`config.mk`:
```
export PLATFORM = ihp-sg13g2
export DESIGN_NAME = fft_frame_serializer
export DESIGN_NICKNAME = d
export VERILOG_FILES = /design/src/rtl/fft_pkg.sv /design/src/rtl/fft_frame_serializer.sv
export SDC_FILE = /design/constraint.sdc
export NUM_CORES = 1
export LEC_CHECK = 0
export BUFFER_PORTS_ARGS = -buffer_cell sg13g2_buf_4
export CORE_MARGIN = 22
export CORE_UTILIZATION = 56
export CTS_BUF_LIST = sg13g2_buf_4 sg13g2_buf_8
export CTS_CLUSTER_SIZE = 6
export DETAILED_ROUTE_END_ITERATION = 8
export PLACE_DENSITY = 0.84
export SKIP_LAST_GASP = 1
export SYNTH_ARGS = -nofsm -noshare
export SYNTH_HDL_FRONTEND = slang
export SYNTH_SLANG_ARGS = --single-unit
```
`constraint.sdc`:
```
create_clock -name clk -period 6.7 [get_ports clk]
set_input_delay 0.335 -clock clk [delete_from_list [all_inputs] [get_ports clk]]
set_output_delay 0.335 -clock clk [all_outputs]
set_load 0.02 [all_outputs]
```
`src/rtl/fft_pkg.sv`:
```
// Shared types and helpers for the inverse-FFT output path.
//   sample_t    : signed sample at the default component width (DEF_W+1 bits)
//   cplx_t      : complex pair {re, im} of sample_t
//   idx_width() : index width for an N-point frame, max(1, clog2(N))
//   state_t     : frame serializer FSM states
package fft_pkg;

  localparam int unsigned DEF_W = 15;

  typedef logic signed [DEF_W:0] sample_t;

  typedef struct packed {
    sample_t re;
    sample_t im;
  } cplx_t;

  typedef enum logic {
    IDLE,
    STREAM
  } state_t;

  function automatic int unsigned idx_width(input int unsigned n);
    return (n <= 1) ? 1 : $clog2(n);
  endfunction

endpackage

```
`src/rtl/fft_frame_serializer.sv`:
```
// Frame serializer at the end of the inverse-FFT path. Captures one complete
// N-point complex frame in a single cycle and streams it out one sample per
// cycle, index order 0..N-1, over valid/ready. A new frame may be captured on
// the final handshake of the current one, so consecutive frames have no bubble.
//
// Ports:
//   clk, rst        clock (rising edge), asynchronous active-high reset
//   in_valid        x_in holds a complete frame
//   in_ready        frame is captured this cycle if in_valid is high
//   x_in            frame; [k][0] = real, [k][1] = imaginary, W+1 bits each
//   out_valid       out_re/out_im/out_idx/out_last are valid
//   out_ready       consumer accepts the current sample
//   out_re, out_im  components of sample out_idx
//   out_idx         sample index, IDX_W bits
//   out_last        high on the final sample of the frame
//   frame_cnt       fully emitted frames, wraps modulo 2^16
module fft_frame_serializer
  import fft_pkg::*;
#(
  parameter int unsigned N = 8,
  parameter int unsigned W = 15,
  localparam int unsigned IDX_W = idx_width(N)
) (
  input  logic                   clk,
  input  logic                   rst,
  input  logic                   in_valid,
  output logic                   in_ready,
  input  logic [N-1:0][1:0][W:0] x_in,
  output logic                   out_valid,
  input  logic                   out_ready,
  output logic signed [W:0]      out_re,
  output logic signed [W:0]      out_im,
  output logic [IDX_W-1:0]       out_idx,
  output logic                   out_last,
  output logic [15:0]            frame_cnt
);

  typedef logic [N-1:0][1:0][W:0] frame_t;

  localparam logic [IDX_W-1:0] LAST_IDX = IDX_W'(N - 1);

  state_t          state_q;
  state_t          state_d;
  frame_t          frame_buf;
  logic [IDX_W-1:0] idx;
  logic            at_last;
  logic            streaming;
  logic            handshake;
  logic            capture;

  assign streaming = (state_q == STREAM);
  assign at_last   = (idx == LAST_IDX);
  assign handshake = streaming && out_ready;

  // All outputs read registered state only, so they are stable under
  // backpressure and return to zero the instant rst asserts.
  assign out_valid = streaming;
  assign out_re    = frame_buf[idx][0];
  assign out_im    = frame_buf[idx][1];
  assign out_idx   = idx;
  // Gated by state so the N = 1 case still reads 0 out of reset.
  assign out_last  = streaming && at_last;

  always_comb begin
    in_ready = 1'b0;
    state_d  = state_q;
    if (!rst) begin
      unique case (state_q)
        IDLE:    in_ready = 1'b1;
        STREAM:  in_ready = out_ready && at_last;
        default: in_ready = 1'b0;
      endcase
    end
    capture = in_valid && in_ready;
    unique case (state_q)
      IDLE: begin
        if (capture) state_d = STREAM;
      end
      STREAM: begin
        if (handshake && at_last) state_d = capture ? STREAM : IDLE;
      end
      default: state_d = IDLE;
    endcase
  end

  always_ff @(posedge clk or posedge rst) begin
    if (rst) begin
      state_q   <= IDLE;
      frame_buf <= '0;
      idx       <= '0;
      frame_cnt <= '0;
    end else begin
      state_q <= state_d;
      // Capture takes priority: on a back-to-back edge the final handshake
      // and the new frame load coincide, and idx must restart at 0.
      if (capture) begin
        frame_buf <= x_in;
        idx       <= '0;
      end else if (handshake) begin
        idx <= at_last ? '0 : idx + IDX_W'(1);
      end
      if (handshake && at_last) frame_cnt <= frame_cnt + 16'd1;
    end
  end

endmodule

```
======== After elaboration in Yosys (flattened, before gate mapping) ========
Cells that the tools add are included.
W data, S select, Z words.
word-level totals
  bits in registers ....................... 276
  input bits .............................. 260
  output and inout bits ................... 54
  logic and storage cells ................. 40
operators by class
  $add $sub $neg .......................... 2
  order comparisons ....................... 1
  eq/ne operators ......................... 1
  mux-type cells .......................... 10
  bitwise gates (word level) .............. 1
  reductions and logical operators ........ 6
operators by type and width
  operator                 count
  $bmux W32 S3             1
  $mux W32                 1
  $add A16 B1 Y16 const B  1
  $mux W3                  3
  $logic_and A1 B1 Y1      5
  $lt A3 B4 Y1 const B     1
  $pmux W1 S2              2
  $add A3 B1 Y3 const B    1
  $eq A3 B3 Y1 const B     1
  $mux W1                  3
  $reduce_bool A2 Y1       1
  $not A1 Y1               1

======== Depth between registers and ports, before layout ========
Gate-level depths: netlist of the first run.
  depth after elaboration ................. 8
  mapped depth ............................ 8
  mapped depth without buffers ............ 4

======== Worst setup path after synthesis of the first run ========
OpenSTA, ideal clock, no wires.
  path type ............................... input -> register
  start ................................... in rst
  end ..................................... reg frame_buf[100] in the netlist's numbering
  setup time .............................. 122 ps
  arrival ................................. 5558 ps
  data required time ...................... 6578 ps
  slack ................................... 1020 ps
  stages on the path ...................... 6
  path buffers ............................ 3
  cell sequence ........................... inv_1 and3_2 buf_16 buf_16 buf_16 mux2_1
between the ends
  longest elaborated chain between the ends .. 2
RTL lines
  item                  line                        text
  start, declared       fft_frame_serializer.sv:25  input logic rst,
  $mux W1               fft_frame_serializer.sv:67  if (!rst) begin
  $logic_and A1 B1 Y1   fft_frame_serializer.sv:74  capture = in_valid && in_ready;
  end signal, assigned  fft_frame_serializer.sv:97  frame_buf <= x_in;
  end, declared         fft_frame_serializer.sv:44  frame_t frame_buf;
No other way between the ends.
A chain may end at the register's enable or synchronous reset.

======== Worst setup path after layout of the first run ========
  start ................................... reg idx[0] (netlist: out_idx[0])
  end ..................................... out out_im[4]
between the ends
  longest elaborated chain between the ends .. 2
RTL lines
  item                            line                         text
  start, declared                 fft_frame_serializer.sv:45   logic [IDX_W-1:0] idx;
  start signal, assigned          fft_frame_serializer.sv:100  idx <= at_last ? '0 : idx + IDX_W'(1);
  $bmux W32 S3                    fft_frame_serializer.sv:59   assign out_im = frame_buf[idx][1];
  $mux W32 (implied by the code)  fft_frame_serializer.sv:59
  end, declared                   fft_frame_serializer.sv:32   output logic signed [W:0] out_im,
No other way between the ends. The select of a mux whose other input is x is not followed.

==> results of run 1 <==
## cells in the final DEF, fill, tap and decap left out, drive strengths merged
master / Yosys / layout
mux4: 64 / 64
xnor2: 12 / 12
nand4: 5 / 5
nand3: 8 / 8
nand2: 5 / 5
inv: 6 / 6
mux2: 288 / 288
nor3: 2 / 2
dfrbpq: 276 / 276
and3: 3 / 3
xor2: 7 / 7
buf: 50 / 478
nor2: 7 / 7
o21ai: 2 / 2
and2: 4 / 4
## final cells by class
| type | count | share of cell area |
|---|---|---|
| flip-flops and latches | 276 | 0.475 |
| multi-input cells | 407 | 0.290 |
| repair buffers | 421 | 0.187 |
| clock buffers | 57 | 0.0472 |
| inverters | 6 | 0.00115 |
## registers in the layout, indices dropped and copies added (netlist names)
signal	count
frame_buf	256
frame_cnt	16
out_idx	3
out_valid	1
## routing by layer
metal	part of all wire	up-vias	GRT usage
Metal5	0	-	0
Metal4	0.0034	0	0
Metal3	0.47	21	0.164
Metal2	0.52	3466	0.235
Metal1	-	3909	-
## power by group through the flow
stage          logic, mW  registers, mW  clock network [mW]
6_report            2.08           3.56                1.04
5_1_grt             2.21           3.62                1.11
4_1_cts             2.10           3.57                1.05
3_5_place_dp        2.08           3.58                   0
3_3_place_gp        2.06           3.56                   0
2_1_floorplan       1.55           3.51                   0
## cell usage after synthesis (4+ instances only)
| library cell | instances | area [um^2] |
|---|---|---|
| xnor2_1 | 12 | 174 |
| buf_1 | 12 | 87.1 |
| nand4_1 | 5 | 54.4 |
| inv_1 | 6 | 32.7 |
| and2_1 | 4 | 36.3 |
| mux4_1 | 64 | 2440 |
| mux2_1 | 288 | 5230 |
| buf_2 | 6 | 54.4 |
| nor2_1 | 7 | 50.8 |
| xor2_1 | 7 | 102 |
| buf_8 | 8 | 189 |
| dfrbpq_1 | 276 | 13500 |
| buf_16 | 24 | 1090 |
| nand2_1 | 5 | 36.3 |
| nand3_1 | 8 | 72.6 |
## cell families after synthesis
family                 share of synthesized area
multiplexers                               0.330
flip-flops                                 0.582
buffers and inverters                     0.0625
AND/OR/NAND/NOR                           0.0132
XOR/XNOR                                  0.0119
AO/OA/AOI/OAI                           0.000781
## metrics by stage
step | hold WS [ps] | setup slack (ps) | std cells | util
final | 214 | 3920 | 1167 | 0.699
after detailed placement | 276 | 4040 | 1110 | 0.666
after global routing | 184 | 3720 | 1167 | 0.699
after global placement | 274 | 4170 | 1110 | 0.666
after CTS | 195 | 3870 | 1167 | 0.699
after floorplan | 298 | 1020 | 739 | -
## final timing paths
check | from | to | cells past startpoint
max in group asynchronous | rst | frame_buf[143] | 7
max reg2reg | out_idx[0] | frame_buf[246] | 11
min reg2reg | frame_cnt[15] | frame_cnt[15] | 1
min in group asynchronous | rst | frame_buf[62] | 2
max | out_idx[0] | out_im[4] | 7
min | rst | out_valid | 2
==> results.json, run 1 <==
{
  "crit_family": "buffers and inverters",
  "drt_iter0_markers": 318,
  "synth_warnings": 1,
  "ios": 314,
  "port_buffers": 313,
  "rows": 53,
  "clock_sinks": 276,
  "p_int_mw": 5.23,
  "drv_fanout": 0,
  "path_cells": "buf_1 -> buf_1 -> buf_1 -> buf_1 -> mux4_1 -> mux2_1 -> buf_4",
  "numCtsBuffers": 55,
  "vias_per_cell": 6.34,
  "crit_path_end_kind": "primary output",
  "placed_cell_area_um2": 27100,
  "diodes": 0,
  "p_seq_frac": 0.533,
  "status": "complete, no violations",
  "hold_path.class": "input port to flop",
  "combPwrFrac": 0.311,
  "grtUsageTotal": 0.0980,
  "grt_pass1_vias": 8691,
  "arrival_ps": 2450,
  "p_sw_frac": 0.217,
  "wl_metal3_mm": 21.6,
  "ff_latch_area_um2": 13500,
  "pwr-share-clk": 0.156,
  "maxSlewViolCount": 0,
  "crit_buf_inv": 5,
  "ys_types": 19,
  "cp-start-kind": "flop",
  "fillers": 1576,
  "fin_tns_setup_ps": 0,
  "irDropWorstVdd_v": 0.00675,
  "slew_headroom": 0.831,
  "worstSkewPairLatency_ps": 290,
  "path_common_cell": "buf_1",
  "cp_slowest_cell": "buf_1",
  "post-route-min-period_ps": 2780,
  "cpPeakStageDelay_ps": 410,
  "firstDrtPassIters": 4,
  "ant_nets": 0,
  "synth.avg_cell_area_um2": 31.4,
  "antenna_found_initial": 0,
  "initial_core_util": 0.570,
  "vias": 7396,
  "synth.net_count": 999,
  "wl_metal2_mm": 23.9,
  "die_w_um": 248,
  "worstPathMaxFanout": 8,
  "syn2layout_area_growth_pct": 22.6,
  "rrSetupSlack_ps": 3970,
  "nWellTaps": 0,
  "cts_tree": "built",
  "grt_max_degree": 9,
  "die_h_um": 248,
  "ctsResizeCount": 0,
  "wl_metal4_um": 153,
  "dp_hpwl_mm": 37.4,
  "path_class": "flop to primary output",
  "post-cts-setup-buffers": 0,
  "drc": 0,
  "htreeDepth": 3,
  "netlist_instances": 739,
  "clk_pin_slew_ps": 30,
  "core_um2": 40800,
  "drive_above_1_share": 0.318,
  "synthesis.area_um2": 23200,
  "synth_flop_cell": "dfrbpq_1",
  "power.leakage_nw": 1050,
  "wire_per_inst_um": 39.1,
  "yosysSeqAreaShare": 0.582,
  "synth-seq-cells": 276,
  "grt_pass1_wl_mm": 68.3,
  "root_buffer": "buf_8",
  "required_ps": 6360,
  "multi_input_area_um2": 8260,
  "p_sw_mw": 1.45,
  "gp_congestion": 0.624,
  "cellPowerDensity_nw_per_um2": 235,
  "hold_viol_final": 0,
  "total_power_mw": 6.68,
  "nets": 1427,
  "cts_max_path_buffers": 3,
  "dieArea_um2": 61400,
  "rsz0062_at_grt": "false",
  "fmax_mhz": 359,
  "drv_cap": 0,
  "routed_wirelength_mm": 45.7,
  "worst_pin_slew_ps": 425,
  "ctsHoldBuffers": 0,
  "grt.overflow.total": 0,
  "setup_viol": 0,
  "fin_worst_skew_ps": 8.72,
  "period_share": 0.416,
  "finalInstanceArea_um2": 28500
}
No activity file was read; power rests on OpenSTA's default activity.
==> run 2, diff against run 1 <==
ABC_AREA = 1   (was unset)
CORE_UTILIZATION = 50   (was 56)
PLACE_DENSITY = 0.79   (was 0.84)
clock period = 2.5 ns   (was 6.7 ns; I/O delays follow)
==> results.json, run 2 <==
{
  "status": "complete, no violations",
  "clock_sinks": 276,
  "path_class": "flop to primary output",
  "power.leakage_nw": 1240,
  "p_seq_frac": 0.537,
  "cellPowerDensity_nw_per_um2": 586,
  "layout_common_cells": "buf_4, dfrbpq_1, mux2_1",
  "diodes": 0,
  "grt_pass1_wl_mm": 82.9,
  "yosysSeqAreaShare": 0.582,
  "wl_metal4_mm": 1.48,
  "largest_register_ffs": 256,
  "synth.net_count": 1292,
  "grt_pass1_vias": 10500,
  "regMostFlops": "frame_buf",
  "wire_per_inst_um": 36.2,
  "grt.overflow.total": 0,
  "vias_per_cell": 6.34,
  "synth_flop_cell": "dfrbpq_1",
  "firstDrtPassIters": 4,
  "hold_path.class": "input port to flop",
  "drv_fanout": 0,
  "placed_cell_area_um2": 27500,
  "gp_congestion": 0.596,
  "slew_headroom": 0.870,
  "finalInstanceArea_um2": 30200,
  "p_sw_mw": 4.58,
  "synth-seq-cells": 276,
  "drt_iter0_markers": 542,
  "fin_tns_setup_ps": 0,
  "arrival_ps": 1850,
  "die_w_um": 260,
  "syn2layout_area_growth_pct": 29.8,
  "crit_path_end_kind": "primary output",
  "worstSkewPairLatency_ps": 290,
  "clk_pin_slew_ps": 30,
  "nets": 1823,
  "cts_tree": "built",
  "nWellTaps": 0,
  "wl_metal3_mm": 25.6,
  "worst_pin_slew_ps": 326,
  "root_buffer": "buf_8",
  "post-cts-setup-buffers": 0,
  "die_h_um": 260,
  "fmax_mhz": 505,
  "vias": 9904,
  "ys_top_cells_by_area": "dfrbpq_1, mux2_1, a21oi_1, buf_16, a221oi_1",
  "rows": 56,
  "synth_common_cells": "dfrbpq_1, mux2_1, a21oi_1",
  "required_ps": 2380,
  "core_um2": 45500,
  "dieArea_um2": 67400,
  "synth_warnings": 1,
  "port_buffers": 313,
  "final_common_cell": "buf_4",
  "netlist_instances": 1032,
  "irDropWorstVdd_v": 0.0129,
  "htreeDepth": 3,
  "drc": 0,
  "setup_viol": 0,
  "pwr-share-clk": 0.161,
  "dp_hpwl_mm": 45.2,
  "cp-start-kind": "flop",
  "maxSlewViolCount": 0,
  "yosysMostFrequentCell": "dfrbpq_1",
  "numCtsBuffers": 55,
  "fillers": 2011,
  "ctsResizeCount": 0,
  "p_sw_frac": 0.259,
  "placed_cells": 1425,
  "post-route-min-period_ps": 1980,
  "cts_max_path_buffers": 3,
  "antenna_found_initial": 0,
  "p_int_mw": 13.1,
  "drv_cap": 0,
  "combPwrFrac": 0.302,
  "drive_above_1_share": 0.249,
  "yosysTopAreaCellShare": 0.582,
  "grt_max_degree": 9,
  "wl_metal2_mm": 29.5,
  "worstPathMaxFanout": 8,
  "initial_core_util": 0.511,
  "ant_nets": 0,
  "ios": 314,
  "rsz0062_at_grt": "false",
  "grtUsageTotal": 0.108,
  "synthesis.area_um2": 23200,
  "hold_viol_final": 0,
  "routed_wirelength_mm": 56.7,
  "fin_worst_skew_ps": 8.06,
  "stdcell_count": 1563,
  "synth.avg_cell_area_um2": 22.5,
  "period_share": 0.792,
  "synth_area_leader_cell": "dfrbpq_1",
  "highest_layer": "Metal5",
  "ys_types": 27
}
## run 2: stage by stage
step | hold slack (ps) | power, mW | setup slack (ps) | util
6_report | 19.4 | 17.7 | 521 | 0.663
2_1_floorplan | 239 | 12.7 | 959 | -
4_1_cts | 0.0523 | 17.6 | 518 | 0.651
3_5_place_dp | 285 | 14.8 | 790 | 0.604
5_1_grt | 0.567 | 18.4 | 338 | 0.663
3_3_place_gp | 278 | 14.6 | 878 | 0.604
## run 2: logic make-up after synthesis
family	synth area share
buffers and inverters	0.0793
multiplexers	0.173
XOR/XNOR	0.00750
flip-flops	0.582
AO/OA/AOI/OAI	0.113
AND/OR/NAND/NOR	0.0454
## run 2: critical path: stages (launching register included)
cell and delay (ps):
dfrbpq_1 260, buf_1 190, inv_1 140, buf_1 190, buf_2 170, buf_1 160
nand2b_1 70, nand3_1 70, a22oi_1 160, buf_4 160
## run 2: power groups by stage
| stage | registers (mW) | clock network [mW] | logic, mW |
|---|---|---|---|
| 6_report | 9.49 | 2.84 | 5.34 |
| 5_1_grt | 9.63 | 3.02 | 5.78 |
| 4_1_cts | 9.49 | 2.85 | 5.31 |
| 3_5_place_dp | 9.53 | 0 | 5.22 |
| 3_3_place_gp | 9.50 | 0 | 5.13 |
| 2_1_floorplan | 9.29 | 0 | 3.43 |
## run 2: area by class of cell
cell class / instances / area (um^2) / area share
inverters: 70 / 386 / 0.0128
repair buffers: 548 / 7030 / 0.233
flip-flops and latches: 276 / 13500 / 0.448
clock buffers: 57 / 1340 / 0.0446
multi-input cells: 612 / 7870 / 0.261
## run 2: path summary, 6_finish.rpt
kind | start | end | slack [ps] | cells past startpoint
setup / recovery | out_idx[0] | out_im[9] | 520 | 9
hold / removal | x_in[169] | frame_buf[169] | 20 | 3
setup reg to reg | out_idx[1] | frame_buf[3] | 780 | 10
hold reg to reg | frame_buf[192] | frame_buf[192] | 290 | 2
max in group asynchronous | rst | frame_buf[85] | 1550 | 6
min in group asynchronous | rst | frame_buf[140] | 230 | 3
## run 2: metal layers
| metal | vias to the layer above | GRT usage |
|---|---|---|
| Metal1 | 4984 | - |
| Metal2 | 4709 | 0.263 |
| Metal3 | 209 | 0.175 |
| Metal4 | 2 | 0.00192 |
| Metal5 | - | 0 |
## run 2: repair_timing
| item | in CTS | in global routing |
|---|---|---|
| setup endpoints to repair | 0 | 0 |
| endpoints found under the hold margin | 50 | 31 |
| hold buffers | 50 | 31 |
==> run 3, diff against run 2 <==
clock period = 1.8 ns   (was 2.5 ns; I/O delays follow)
==> results.json, run 3 (synthesis gave the netlist of run 2 again) <==
{
  "status": "complete, no violations",
  "arrival_ps": 1640,
  "root_buffer": "buf_8",
  "hold_depth": 3,
  "final_common_cell": "buf_4",
  "hold_end": "frame_buf[159]",
  "layout_common_cells": "buf_4, dfrbpq_1, dlygate4sd3_1",
  "grt_max_degree": 9,
  "drv_fanout": 0,
  "hold_path.class": "input port to flop",
  "path_cells": "inv_1 -> nor2_2 -> buf_2 -> buf_1 -> buf_1 -> a221oi_1 -> a21oi_1 -> buf_4",
  "crit_path_end_kind": "primary output",
  "fin_worst_skew_ps": 8.37,
  "cts_max_path_buffers": 3,
  "port_buffers": 313,
  "setup_slack_ps": 72.4,
  "clk_pin_slew_ps": 30,
  "die_w_um": 260,
  "clock_sinks": 276,
  "wire_per_inst_um": 37.9,
  "nWellTaps": 0,
  "antenna_found_initial": 0,
  "setup_viol": 0,
  "worstHoldStart": "x_in[159]",
  "worstSkewPairLatency_ps": 290,
  "required_ps": 1710,
  "diodes": 0,
  "drv_cap": 0,
  "p_sw_mw": 6.85,
  "maxSlewViolCount": 0,
  "regMostFlops": "frame_buf",
  "vias": 11200,
  "reg2reg_depth": 9,
  "grt_pass1_vias": 11800,
  "worst_pin_slew_ps": 305,
  "fmax_mhz": 579,
  "dieArea_um2": 67400,
  "cts_tree": "built",
  "gp_congestion": 0.607,
  "largest_register_ffs": 256,
  "grtUsageTotal": 0.128,
  "drive_above_1_share": 0.240,
  "drc": 0,
  "pwr-share-clk": 0.157,
  "cp-start-kind": "flop",
  "hold_viol_final": 0,
  "dp_hpwl_mm": 45.4,
  "grt.overflow.total": 0,
  "ios": 314,
  "timing.hold.ws_ps": 18.8,
  "numCtsBuffers": 55,
  "worstPathMaxFanout": 6,
  "cpPeakStageDelay_ps": 220,
  "rsz0062_at_grt": "true",
  "p_int_mw": 18.5,
  "cp_slowest_cell": "dfrbpq_1",
  "htreeDepth": 3,
  "cellPowerDensity_nw_per_um2": 762,
  "grt_pass1_wl_mm": 97.8,
  "path_common_cell": "buf_1",
  "die_h_um": 260,
  "regToRegEndpoint": "frame_buf[154]",
  "ant_nets": 0,
  "period_share": 0.960,
  "post-route-min-period_ps": 1730,
  "syn2layout_area_growth_pct": 43.4,
  "routed_wirelength_mm": 67.0,
  "drt_iter0_markers": 899,
  "p_seq_frac": 0.522,
  "path_class": "flop to primary output",
  "fin_tns_setup_ps": 0,
  "firstDrtPassIters": 5,
  "fillers": 1708,
  "pre_cts_ws_ps": 212,
  "crit_family": "buffers and inverters",
  "initial_core_util": 0.511,
  "crit_buf_inv": 5,
  "rr_startpoint": "out_valid",
  "postLayoutCoreUtil": 0.732,
  "core_um2": 45500,
  "slew_headroom": 0.878,
  "combPwrFrac": 0.320,
  "p_sw_frac": 0.270,
  "power.leakage_nw": 1130,
  "vias_per_cell": 6.37,
  "rrSetupSlack_ps": 170,
  "irDropWorstVdd_v": 0.0134,
  "rows": 56,
  "nets": 2026
}
-- run 3: power by group through the flow --
stage                     sequential, mW  clock [mW]  combinational [mW]
after CTS                           13.2        3.93                7.81
final                               13.3        3.99                8.13
after global routing                13.4        4.22                8.73
after global placement              13.2           0                7.26
after detailed placement            13.2           0                7.39
after floorplan                     12.9           0                4.77
-- run 3: metrics by stage --
stage	total power, mW	cell area, um^2	cells
6_report	25.4	33300	1766
2_1_floorplan	17.7	23200	1032
3_3_place_gp	20.4	27800	1451
5_1_grt	26.4	33300	1766
4_1_cts	24.9	33200	1760
3_5_place_dp	20.6	27800	1451
-- run 3: metal layers --
layer / routed length, um / track usage / vias up
Metal5: 49 / 0 / -
Metal4: 3390 / 0.00882 / 8
Metal3: 27700 / 0.186 / 457
Metal2: 35800 / 0.336 / 5402
Metal1: - / - / 5380
-- run 3: tightest hold or removal path, cell delays in order --
cell and delay, ps:
buf_4 60, nor2_1 40, a21oi_1 40
-- run 3: final cells by class --
class	count	area [um^2]	share of cell area
multi-input combinational	612	7880	0.236
clock buffer	57	1340	0.0403
inverter	70	386	0.0116
sequential	276	13500	0.406
timing repair buffer	751	10200	0.306
-- run 3: what timing repair did --
item	in CTS	in global routing
endpoints found under the setup margin	15	21
setup buffers	0	3
resized for setup	3	13
endpoints found under the hold margin	252	3
pin swaps	0	3
hold buffers	252	3
-- run 3: worst max path at each step --
stage	from	endpoint	slack (ps)	cells past startpoint
CTS	out_idx[0]	out_im[14]	30	7
global placement	out_idx[1]	out_im[14]	180	7
floorplan	rst	frame_buf[0]	290	1
finish	out_idx[1]	out_re[3]	70	8
detailed placement	out_valid	frame_buf[82]	210	9
global route	out_idx[1]	out_re[3]	-50	8
